`src/rtl/mem_access_pkg.sv`:
```
// mem_access_pkg: shared definitions for the memory-access stage.
// Holds widths, the FSM state encoding, load size codes and a lane counter.
package mem_access_pkg;

    localparam int XLEN    = 64;
    localparam int REG_BUS = 5;

    typedef enum logic [1:0] {
        MEM_IDLE = 2'd0,
        MEM_REQ  = 2'd1,
        MEM_WAIT = 2'd2,
        MEM_DONE = 2'd3
    } mem_state_e;

    localparam logic [3:0] SZ_B = 4'd1;
    localparam logic [3:0] SZ_H = 4'd2;
    localparam logic [3:0] SZ_W = 4'd4;
    localparam logic [3:0] SZ_D = 4'd8;

    // Number of enabled byte lanes; the access size in bytes.
    function automatic logic [3:0] be_count(input logic [7:0] be);
        logic [3:0] n;
        n = 4'd0;
        for (int i = 0; i < 8; i++) begin
            n = n + {3'b000, be[i]};
        end
        return n;
    endfunction

endpackage

```
`src/rtl/mem_access_load_align.sv`:
```
// load_align: shifts the captured bus word down to the addressed lane,
// decodes size from the lane mask and zero/sign-extends to XLEN.
// Ports: i_ld_buf, i_offset (addr[2:0]), i_byte_enable, i_ext_un -> o_data.
module load_align
    import mem_access_pkg::*;
(
    input  logic [XLEN-1:0] i_ld_buf,
    input  logic [2:0]      i_offset,
    input  logic [7:0]      i_byte_enable,
    input  logic            i_ext_un,
    output logic [XLEN-1:0] o_data
);

    logic [XLEN-1:0] w_sh;
    logic [3:0]      w_size;

    assign w_sh   = i_ld_buf >> {i_offset, 3'b000};
    assign w_size = be_count(i_byte_enable);

    always_comb begin
        o_data = '0;
        case (w_size)
            SZ_B: o_data = i_ext_un ? {{(XLEN-8){1'b0}}, w_sh[7:0]}
                                    : {{(XLEN-8){w_sh[7]}}, w_sh[7:0]};
            SZ_H: o_data = i_ext_un ? {{(XLEN-16){1'b0}}, w_sh[15:0]}
                                    : {{(XLEN-16){w_sh[15]}}, w_sh[15:0]};
            SZ_W: o_data = i_ext_un ? {{(XLEN-32){1'b0}}, w_sh[31:0]}
                                    : {{(XLEN-32){w_sh[31]}}, w_sh[31:0]};
            SZ_D: o_data = w_sh;
            // Non power-of-two lane masks are malformed; return zero.
            default: o_data = '0;
        endcase
    end

endmodule

```
`src/rtl/mem_access.sv`:
```
// mem_access: memory stage; runs a req/gnt/rvalid data-bus transaction for
// loads/stores, stalls upstream until done, and drives the write-back triple.
// Ports: EX/ME inputs, dbus_* request/response, stall_req, wb_* to ME/WB.
module mem_access
    import mem_access_pkg::*;
(
    input  logic               clk,
    input  logic               rst,
    input  logic               in_valid,
    input  logic               mem_rena,
    input  logic               mem_wena,
    input  logic               mem_ext_un,
    input  logic               mem_to_reg,
    input  logic [7:0]         byte_enable,
    input  logic [XLEN-1:0]    alu_result,
    input  logic [XLEN-1:0]    rs2_data,
    input  logic               rd_wena,
    input  logic [REG_BUS-1:0] rd_waddr,
    output logic               dbus_req,
    output logic               dbus_we,
    output logic [XLEN-1:0]    dbus_addr,
    output logic [XLEN-1:0]    dbus_wdata,
    output logic [7:0]         dbus_wstrb,
    input  logic               dbus_gnt,
    input  logic               dbus_rvalid,
    input  logic [XLEN-1:0]    dbus_rdata,
    output logic               stall_req,
    output logic               wb_valid,
    output logic               wb_rd_wena,
    output logic [REG_BUS-1:0] wb_rd_waddr,
    output logic [XLEN-1:0]    wb_rd_wdata
);

    mem_state_e      r_state;
    mem_state_e      w_next;
    logic [XLEN-1:0] r_ld_buf;
    logic            w_access;
    logic            w_is_load;
    logic            w_be_any;
    logic            w_stall;
    logic            w_req;
    logic [XLEN-1:0] w_aligned;

    assign w_be_any  = (byte_enable != 8'h00);
    assign w_access  = in_valid & (mem_rena | mem_wena) & w_be_any;
    // Load and store both set means store: no data comes back.
    assign w_is_load = mem_rena & ~mem_wena;

    always_ff @(posedge clk) begin
        if (rst) begin
            r_state  <= MEM_IDLE;
            r_ld_buf <= '0;
        end else begin
            r_state <= w_next;
            if (r_state == MEM_WAIT && dbus_rvalid && w_is_load) begin
                r_ld_buf <= dbus_rdata;
            end
        end
    end

    always_comb begin
        w_next  = r_state;
        w_stall = 1'b0;
        w_req   = 1'b0;
        case (r_state)
            MEM_IDLE: begin
                w_stall = w_access;
                if (w_access) begin
                    w_next = MEM_REQ;
                end
            end
            MEM_REQ: begin
                w_stall = 1'b1;
                w_req   = 1'b1;
                if (dbus_gnt) begin
                    w_next = MEM_WAIT;
                end
            end
            MEM_WAIT: begin
                w_stall = 1'b1;
                if (dbus_rvalid) begin
                    w_next = MEM_DONE;
                end
            end
            MEM_DONE: begin
                w_next = MEM_IDLE;
            end
            default: begin
                w_next = MEM_IDLE;
            end
        endcase
    end

    load_align u_load_align (
        .i_ld_buf      (r_ld_buf),
        .i_offset      (alu_result[2:0]),
        .i_byte_enable (byte_enable),
        .i_ext_un      (mem_ext_un),
        .o_data        (w_aligned)
    );

    assign dbus_req   = w_req & ~rst;
    assign dbus_we    = mem_wena;
    assign dbus_addr  = {alu_result[XLEN-1:3], 3'b000};
    assign dbus_wdata = rs2_data << {alu_result[2:0], 3'b000};
    assign dbus_wstrb = mem_wena ? byte_enable : 8'h00;

    assign stall_req   = w_stall & ~rst;
    assign wb_valid    = in_valid & ~stall_req & ~rst;
    assign wb_rd_wena  = rd_wena & wb_valid;
    assign wb_rd_waddr = rd_waddr;
    assign wb_rd_wdata = (mem_to_reg & w_is_load & w_be_any) ? w_aligned
                                                             : alu_result;

endmodule

```
`config.mk`:
```
export PLATFORM = asap7
export DESIGN_NAME = mem_access
export DESIGN_NICKNAME = d
export VERILOG_FILES = /design/src/rtl/mem_access_pkg.sv /design/src/rtl/mem_access_load_align.sv /design/src/rtl/mem_access.sv
export SDC_FILE = /design/constraint.sdc
export NUM_CORES = 1
export LEC_CHECK = 0
export BUFFER_PORTS_ARGS = -buffer_cell BUFx2_ASAP7_75t_R
export CORE_ASPECT_RATIO = 2
export CORE_MARGIN = 3
export CORE_UTILIZATION = 40
export CORNER = BC
export DETAILED_ROUTE_END_ITERATION = 6
export PLACE_DENSITY = 0.7
export SKIP_LAST_GASP = 1
export SLEW_MARGIN = 20
export SYNTH_ARGS = -nofsm -noshare
export SYNTH_HDL_FRONTEND = slang
export SYNTH_SLANG_ARGS = --single-unit
```
`constraint.sdc`:
```
# times in ps, capacitances in fF
create_clock -name clk -period 1370 [get_ports clk]
set_input_delay 205.5 -clock clk [delete_from_list [all_inputs] [get_ports clk]]
set_output_delay 205.5 -clock clk [all_outputs]
set_load 1 [all_outputs]
```
**Word level (Yosys, flattened, before mapping)**

Index checks and enable logic that the tools add are counted.

- Bits in registers: 66
- Input bits: 215
- Word-level logic and storage cells: 53

- Add/sub/neg operators: 7
- Equality and inequality tests: 10
- Shifts and indexed selects: 2
- Mux-type cells: 12
- Bitwise gates (word level): 14
- Reductions and logical operators: 6

Operator list:

| cell | number |
|---|---|
| $mux W64 | 4 |
| $pmux W64 S4 | 1 |
| $shl A64 B6 Y64 | 1 |
| $shr A64 B6 Y64 | 1 |
| $add A4 B1 Y4 | 6 |
| $and A1 B1 Y1 | 10 |
| $mux W8 | 1 |
| $pmux W2 S4 | 1 |
| $reduce_bool A8 Y1 | 1 |
| $mux W2 | 3 |
| $ne A2 B2 Y1 const B | 3 |
| $eq A2 B2 Y1 const B | 2 |
| $eq A4 B1 Y1 const B | 1 |
| $eq A4 B2 Y1 const B | 1 |
| $eq A4 B3 Y1 const B | 1 |
| $eq A4 B4 Y1 const B | 1 |
| $not A1 Y1 | 3 |
| $reduce_and A3 Y1 | 1 |
| $add A1 B1 Y2 | 1 |
| $eq A2 B1 Y1 const B | 1 |
| $logic_and A1 B1 Y1 | 2 |
| $logic_not A2 Y1 | 1 |
| $pmux W1 S2 | 1 |
| $reduce_or A2 Y1 | 1 |
| 2 further kinds | 2 |

**Logic depth before layout (Yosys ltp)**

Gate-level depths: netlist of the first run.

- Depth in word-level cells: 10
- Gate-level depth with buffers: 14

**Hierarchy**

A second synthesis of the first run with hierarchy kept.

- Cell total of the unflattened synthesis: 1,349
- Area, all modules: 137.766 um^2

Modules (own cells, without submodules):

| module | instances | cells each | area each (um^2) | sequential area each (um^2) |
|---|---|---|---|---|
| mem_access | 1 | 873 | 89.754 | 19.246 |
| load_align | 1 | 476 | 48.012 | 0.000 |

**Worst setup path before layout of the first run**

No wires, ideal clock.

- Kind: in2out
- From: in byte_enable[0]
- To: out wb_rd_wdata[32]
- Arrival time: 569.1 ps
- Path slack: 595.4 ps
- Stages on the path: 14
- Buffers on the path: 2
- Cell sequence: INVx1 FAx1 XNOR2x2 FAx1 INVx1 FAx1 INVx1 OR5x1 INVx1 AO31x2 BUFx6f AO211x2 BUFx6f OA22x2

- Longest elaborated chain between the ends: 10
- Elaborated cells between the ends (all ways): 15
- Classes of those cells: add/sub: 7; eq/ne: 4; mux: 2; bitwise: 1; reduce/logical: 1

RTL lines:

| what | RTL line | text |
|---|---|---|
| start, declared | mem_access.sv:14 | `input logic [7:0] byte_enable,` |
| $add A1 B1 Y2 | mem_access_pkg.sv:25 | `n = n + {3'b000, be[i]};` |
| $add A4 B1 Y4 (6 in a row) | mem_access_pkg.sv:25 |  |
| $eq A4 B4 Y1, or another cell as far along | mem_access_load_align.sv:22 | `case (w_size)` |
| $pmux W64 S4 | mem_access_load_align.sv:22 |  |
| $mux W64 (*) | mem_access.sv:112 | `assign wb_rd_wdata = (mem_to_reg & w_is_load & w_be_any) ? w_aligned` |
| end, declared | mem_access.sv:31 | `output logic [XLEN-1:0] wb_rd_wdata` |

Mark *: on every way between the ends. The rest lies on a longest branch, timed or not.

**Worst setup path after layout of the first run**

- From: in byte_enable[0]
- To: out wb_rd_wdata[38]

The elaborated chain is that of the path after synthesis.

==> results of run 1 <==
cell families (layout without fill, tap and decap cells):
logic type | Yosys count | count (layout) | synth area share (%)
AO/OA/AOI/OAI | 442 | 442 | 41.25
XOR/XNOR | 2 | 2 | 0.2646
adder cells (fa/ha/maj) | 3 | 3 | 0.5051
buffers and inverters | 235 | 491 | 13.11
flip-flops | 66 | 66 | 15.87
other | 1 | 3 | 0.03608
AND/OR/NAND/NOR | 398 | 398 | 28.97
area by class of cell:
type | count | area (µm²) | area share [%]
Clock buffer | 12 | 2.887 | 1.956
Inverter | 55 | 2.464 | 1.669
Clock inverter | 4 | 0.4957 | 0.3358
Tie cell | 3 | 0.1312 | 0.08890
Multi-Input combinational cell | 845 | 86.08 | 58.32
Sequential cell | 66 | 19.25 | 13.04
Tap cell | 180 | 5.249 | 3.556
Timing Repair Buffer | 420 | 31.06 | 21.04
power groups by stage:
stage	Clock [mW]	Combinational (mW)	Sequential [mW]
after floorplan	0	0.0910	0.0779
after global placement	0	0.130	0.0782
after detailed placement	0	0.131	0.0782
after CTS	0.0965	0.131	0.0759
after global routing	0.0988	0.137	0.0759
final	0.0960	0.131	0.0759
critical path, cell delays in order:
cell	delay, ps
BUFx2	14
INVx1	11
FAx1	75
XNOR2x2	36
FAx1	76
INVx1	15
FAx1	97
INVx1	23
OR5x1	32
INVx1	9
AO31x2	28
AO211x2	54
OA22x2	27
BUFx2	15
flip-flops by register name, indices dropped and copies added, names as in the netlist:
register and cells:
r_state 2, r_ld_buf 64
cells in the mapped netlist, types with 2 or more instances:
cell type and n:
INVx1 55, AOI211x1 4, AND2x2 148, AO22x1 6, OAI21x1 14, AND4x1 2
OR4x1 5, OAI22x1 15, BUFx6f 5, DFFHQNx1 66, AO21x1 131, FAx1 3
NAND2x1 145, OA211x2 144, XNOR2x2 2, OR2x2 10, OA22x2 48, BUFx2 175
OA21x2 26, AOI21x1 36, AOI22x1 3, NOR2x1 43, AO32x1 10, AND3x1 14
OR3x1 27
worst min-delay path by stage:
stage	slack [ps]	from	to	cells past startpoint
finish	55	r_state[0]	r_state[0]	2
global route	57	r_state[0]	r_state[0]	2
CTS	55	r_state[0]	r_state[0]	2
detailed placement	54	r_state[0]	r_state[0]	2
global placement	54	r_state[0]	r_state[0]	2
floorplan	52	r_state[0]	r_state[0]	2
layer usage:
layer / routed length [µm] / global-route usage [%] / vias to the layer above / share of wire (%)
M1: - / - / 4458 / -
M3: 2239 / 19.71 / 1041 / 43
M5: 428 / 5.452 / 2 / 8.2
M7: 0 / 0 / - / 0
M4: 946 / 8.200 / 199 / 18
M6: 3 / 0 / 0 / 0.058
M2: 1575 / 18.77 / 6274 / 30
==> summary.md, run 1 <==
| Metric | Value |
|---|---|
| Die W | `18.31 µm` |
| Worst-Skew Late Latency | `42 ps` |
| CP endpoint kind | `output pin` |
| Top post-synthesis cells by area | `DFFHQNx1, OA211x2, AND2x2` |
| Power per cell area | `2052 nW/µm²` |
| Design Area, Final | `147.6 µm²` |
| Outcome | `complete, no violations` |
| Worst r2r dst | `r_ld_buf[51]` |
| Gpl congestion | `0.6236` |
| Worst-margin pin slew | `206.3 ps` |
| Fin crit share | `68.16%` |
| Pin count of the biggest net entering global routing | `115` |
| Dpl hpwl | `4314 µm` |
| Final Hold Viols | `0` |
| Worst Skew | `2.622 ps` |
| Hold WC Path Type | `reg -> reg` |
| Static leakage | `93.14 nW` |
| FF+latch count, synth | `66` |
| Sequential area share after synthesis | `15.87%` |
| Post-DP Area | `143.9 µm²` |
| Total Negative Setup Slacks | `0 ps` |
| Antenna fix cells | `0` |
| Post-CTS sizing | `0` |
| Hold_buf cts | `0` |
| Vias per cell | `7.555` |
| Final WL | `5193 µm` |
| Vias in the first global route | `10910` |
| Post-layout worst setup margin | `436.1 ps` |
| Routed length per instance | `3.276 µm` |
| Setup WS pre-CTS | `442.8 ps` |
| Top cell type's share of synthesized area | `15.87%` |
| RSZ-0062 raised after global routing | `false` |
| Post-synth top area cell | `DFFHQNx1` |
| Reg power frac | `25.1%` |
| Overflow after GRT | `0` |
| Crit. Startpoint | `byte_enable[0]` |
| Register clock-pin slew on the reported worst setup and hold paths | `13 ps` |
| Register-to-Register Path Depth | `7` |
| Synthesized area | `121.2 µm²` |
| Starting density of the core | `40.70%` |
| Final setup viols | `0` |
| Ys flop type | `DFFHQNx1` |
| Clk root buf | `BUFx8` |
| Via count | `11970` |
| Antenna-violating nets left | `0` |
| Final Util | `49.55%` |
| Peak Freq | `1.071 GHz` |
| Total power | `0.3029 mW` |
| Pins over their slew limit | `0` |
| Clock share of power | `31.7%` |
| Number of port buffers | `411` |
| MaxCap Viol Count | `0` |
| Mean Syn Cell Area | `0.1057 µm²` |
| Num Clock Sinks | `66` |
| Drt drc | `0` |
| Commonest non-fill, non-tap cells in the layout | `BUFx2, AND2x2, NAND2x1, OA211x2, AO21x1` |
| Worst IR Drop VDD | `763.8 µV` |
| Placed instance count | `1568` |
| Total I/O pin count | `425` |
| Comb pwr share | `43.3%` |
| Synth cell types | `35` |
| TritonCTS clock tree | `built` |
| Non-filler instance count after layout | `1585` |
| DIE HEIGHT | `30.62 µm` |
| DRT Pass-1 Iters | `4` |
| P_sw | `0.1001 mW` |
| Switching portion of total power | `33.05%` |
| Die area | `560.7 µm²` |
| CP Data Arrival Time | `728 ps` |
| Critical path peak fanout | `32` |
| R2R setup slack | `1082 ps` |
| Commonest non-fill, non-tap cell in the layout | `BUFx2` |
| FILL cells | `1704` |
| Total GRT Usage | `10.55%` |
| First-pass GRT wire length | `7197 µm` |
| Fin nets | `1618` |
| Final hold slack | `54.79 ps` |
| Share of cells above drive strength 1 | `58.58%` |
| Area growth syn-to-layout | `21.74%` |
| Core area | `297.9 µm²` |
| Min cycle time layout | `933.9 ps` |
| Bufs on Longest Clock Path | `2` |
| Asr flop ratio synth | `0%` |
| Post-Syn Instances | `1147` |
| Rel. slew slack | `35.54%` |
| Syn. warnings | `1` |
| CP Capture Point | `wb_rd_wdata[38]` |
| Number of clock buffers inserted by TritonCTS | `9` |
| Startpoint Class | `input port` |
| H-tree levels | `3` |
| Critical R2R Launch | `r_state[1]` |
| Post-CTS Setup Bufs | `0` |
| Drt initial violations | `381` |
| Internal power | `0.2027 mW` |
| Worst Path Required | `1165 ps` |
| Crit Path Category | `in -> out` |
| Rows | `90` |
Power figures use the tool's default switching activity.
==> run 2, diff against run 1 <==
- ABC_AREA: not set -> 1
- PLACE_DENSITY: 0.7 -> 0.71
- clock period: 1370 -> 805 ps (I/O delays scaled with it)
==> run 2 against run 1 <==
Effect of this change: wire length fell by 7.8%; global-route usage fell by 1.6 points; first-iteration DRC count fell by 30%; clock power rose by 79%; largest cell class unchanged; highest routed layer is now M5.
==> summary.md, run 2 <==
| Metric | Value |
|---|---|
| Share of cells above drive strength 1 | `43.31% (-15 points)` |
| Critical path peak fanout | `19 (-41%)` |
| Die area | `609.0 µm² (+8.6%)` |
| Max reg flops | `64 (unchanged)` |
| Total I/O pin count | `425 (unchanged)` |
| Number of clock buffers inserted by TritonCTS | `9 (unchanged)` |
| Placed instance count | `1802 (+15%)` |
| Commonest non-fill, non-tap cells in the layout | `BUFx2, NOR2x1, AO21x1, AND2x2, NAND2x1` |
| Critical R2R Launch | `r_state[0]` |
| Worst Skew | `3.651 ps (+1.029 ps)` |
| Total GRT Usage | `8.980% (-1.6 points)` |
| Rel. slew slack | `23.35% (-12 points)` |
| R2R setup slack | `534 ps (-547 ps)` |
| Worst Path Required | `684 ps (-480 ps)` |
| DIE HEIGHT | `32.03 µm (+4.6%)` |
| Final setup viols | `0 (unchanged)` |
| Number of port buffers | `411 (unchanged)` |
| WL M4 | `836 µm (-12%)` |
| Hold WC Path Type | `reg -> reg` |
| First-pass GRT wire length | `6849 µm (-4.8%)` |
| Total power | `0.5444 mW (+80%)` |
| Static leakage | `105.4 nW (+13%)` |
| Final WL | `4786 µm (-7.8%)` |
| FILL cells | `1942 (+14%)` |
| FF+latch count, synth | `66 (unchanged)` |
| Die W | `19.01 µm (+3.8%)` |
| List of most frequent post-synthesis cells | `NOR2x1, AO21x1, BUFx2` |
| Outcome | `complete, no violations` |
| CP endpoint kind | `output pin` |
| Syn. warnings | `1 (unchanged)` |
| Min cycle time layout | `688.0 ps` |
| Drt drc | `0 (unchanged)` |
| Synth cell types | `34 (-2.9%)` |
| Routed length per instance | `2.630 µm (-20%)` |
| WL M2 | `1630 µm (+3.5%)` |
| Ys flop type | `DFFHQNx1` |
| Via count | `12320 (+2.9%)` |
| Rows | `95 (+5.6%)` |
| Worst-margin pin slew | `245.3 ps (+39.01 ps)` |
| Non-filler instance count after layout | `1820 (+15%)` |
| H-tree levels | `3 (unchanged)` |
| Num Clock Sinks | `66 (unchanged)` |
| Startpoint Class | `input port` |
| Drt initial violations | `268 (-30%)` |
| Starting density of the core | `40.76% (+0.058 points)` |
| Fin crit share | `85.47%` |
| TritonCTS clock tree | `built` |
| Peak Freq | `1.453 GHz` |
| Pins over their slew limit | `0 (unchanged)` |
| Bufs on Longest Clock Path | `2 (unchanged)` |
| Power per cell area | `3345 nW/µm² (+63%)` |
| Antenna fix cells | `0 (unchanged)` |
| Post-CTS sizing | `0 (unchanged)` |
| Clk root buf | `BUFx8` |
| Antenna-violating nets left | `0 (unchanged)` |
| Sequential area share after synthesis | `14.20% (-1.7 points)` |
| Worst r2r dst | `r_ld_buf[48]` |
| Dpl hpwl | `4098 µm (-5.0%)` |
| Register with the most flip-flops | `r_ld_buf` |
| Post-Syn Instances | `1370 (+19%)` |
| WL M3 | `1966 µm (-12%)` |
| Biggest regs | `r_ld_buf x64, r_state x2` |
| Mean Syn Cell Area | `0.09891 µm² (-6.4%)` |
| Fin nets | `1843 (+14%)` |
| Total Negative Setup Slacks | `0 ps (unchanged)` |
| Overflow after GRT | `0 (unchanged)` |
| Final Hold Viols | `0 (unchanged)` |
| CP Data Arrival Time | `567 ps (-161 ps)` |
| Hold_buf cts | `0 (unchanged)` |
| Crit Path Category | `in -> out` |
| Post-synth top area cell | `DFFHQNx1` |
| Register clock-pin slew on the reported worst setup and hold paths | `9 ps (-4 ps)` |
| Worst IR Drop VDD | `1748 µV (+130%)` |
| Vias per cell | `6.770 (-10%)` |
| Top-count cell post-synth | `NOR2x1` |
| Post-CTS Setup Bufs | `0 (unchanged)` |
| CP Capture Point | `wb_rd_wdata[27]` |
| Top cell type's share of synthesized area | `14.20% (-1.7 points)` |
| Synthesized area | `135.5 µm² (+12%)` |
| Core area | `332.4 µm² (+12%)` |
| MaxCap Viol Count | `0 (unchanged)` |
| Area growth syn-to-layout | `20.12%` |
| Top post-synthesis cells by area | `DFFHQNx1, NOR2x1, AO21x1` |
| Commonest non-fill, non-tap cell in the layout | `BUFx2` |
| RSZ-0062 raised after global routing | `false` |
| DRT Pass-1 Iters | `4 (unchanged)` |
| Gpl congestion | `0.5762 (-7.6%)` |
| Asr flop ratio synth | `0% (unchanged)` |
| Worst-Skew Late Latency | `46 ps (+4 ps)` |
| Vias in the first global route | `11260 (+3.1%)` |
| Crit. Startpoint | `byte_enable[0]` |
| Final Util | `48.96% (-0.59 points)` |
| Pin count of the biggest net entering global routing | `143 (+24%)` |
| Register-to-Register Path Depth | `8 (+1)` |
## run 2: cell types whose count changed after synthesis, moves of 13 or more
| cell | delta |
|---|---|
| OR3x1 | -24 |
| AND2x2 | -13 |
| OAI21x1 | +25 |
| OA22x2 | -47 |
| NOR2x1 | +162 |
| AOI21x1 | +73 |
| INVx1 | +62 |
| OA211x2 | -76 |
| AO21x1 | +59 |
## run 2: final cells by class
type                            count  area [µm²]  share of cell area [%]
Multi-Input combinational cell    997       96.80                   59.47
Timing Repair Buffer              428       32.16                   19.76
Sequential cell                    66       19.25                   11.82
Tap cell                          190       5.540                   3.404
Inverter                          120       5.365                   3.296
Clock buffer                       13       3.281                   2.015
Clock inverter                      3      0.2479                  0.1523
Tie cell                            3      0.1312                 0.08062
## run 2: worst min path at each step
stage	startpoint	end	cells after the start
floorplan	r_state[0]	r_state[0]	2
global placement	r_state[0]	r_state[0]	2
detailed placement	r_state[0]	r_state[0]	2
CTS	r_state[0]	r_state[0]	2
global route	r_state[0]	r_state[0]	2
finish	r_state[0]	r_state[0]	2
## run 2: cells by family after synthesis
kind of cell               after synthesis  synth area share, %
and+or+nand+nor                        525                34.44
AOI/OAI and AO/OA                      468                36.41
adders and majority gates                3               0.4519
other                                    1              0.03228
xor gates and xnor gates                 1               0.1184
buffers and inverters                  306                14.34
DFF                                     66                14.20
## run 2: worst max-delay path, cell delays in order
cell	delay, ps
BUFx2	14
INVx1	11
FAx1	61
XNOR2x2	34
FAx1	63
INVx1	14
FAx1	61
NOR2x1	20
NAND3x1	25
NOR2x1	14
NOR2x1	53
BUFx6f	35
AOI21x1	10
BUFx2	16
## run 2: layer usage
metal	part of all wire, %	global-route usage, %
M7	0	0
M6	0	0
M5	7.4	4.142
M4	17	7.428
M3	41	15.87
M2	34	17.13
## run 2: power breakdown
| group | internal [mW] | switching (mW) |
|---|---|---|
| clock network | 0.114 | 0.0586 |
| logic | 0.109 | 0.132 |
| registers | 0.129 | 0.00206 |
## run 2: metrics by stage
stage	hold slack [ps]	worst slack [ps]	instance area (µm²)
after floorplan	49.03	253.8	135.6
after global placement	50.56	128.2	158.6
after detailed placement	51.35	119.5	158.6
after CTS	52.38	119.7	162.1
after global routing	54.61	99.06	162.8
final	51.99	117.0	162.8
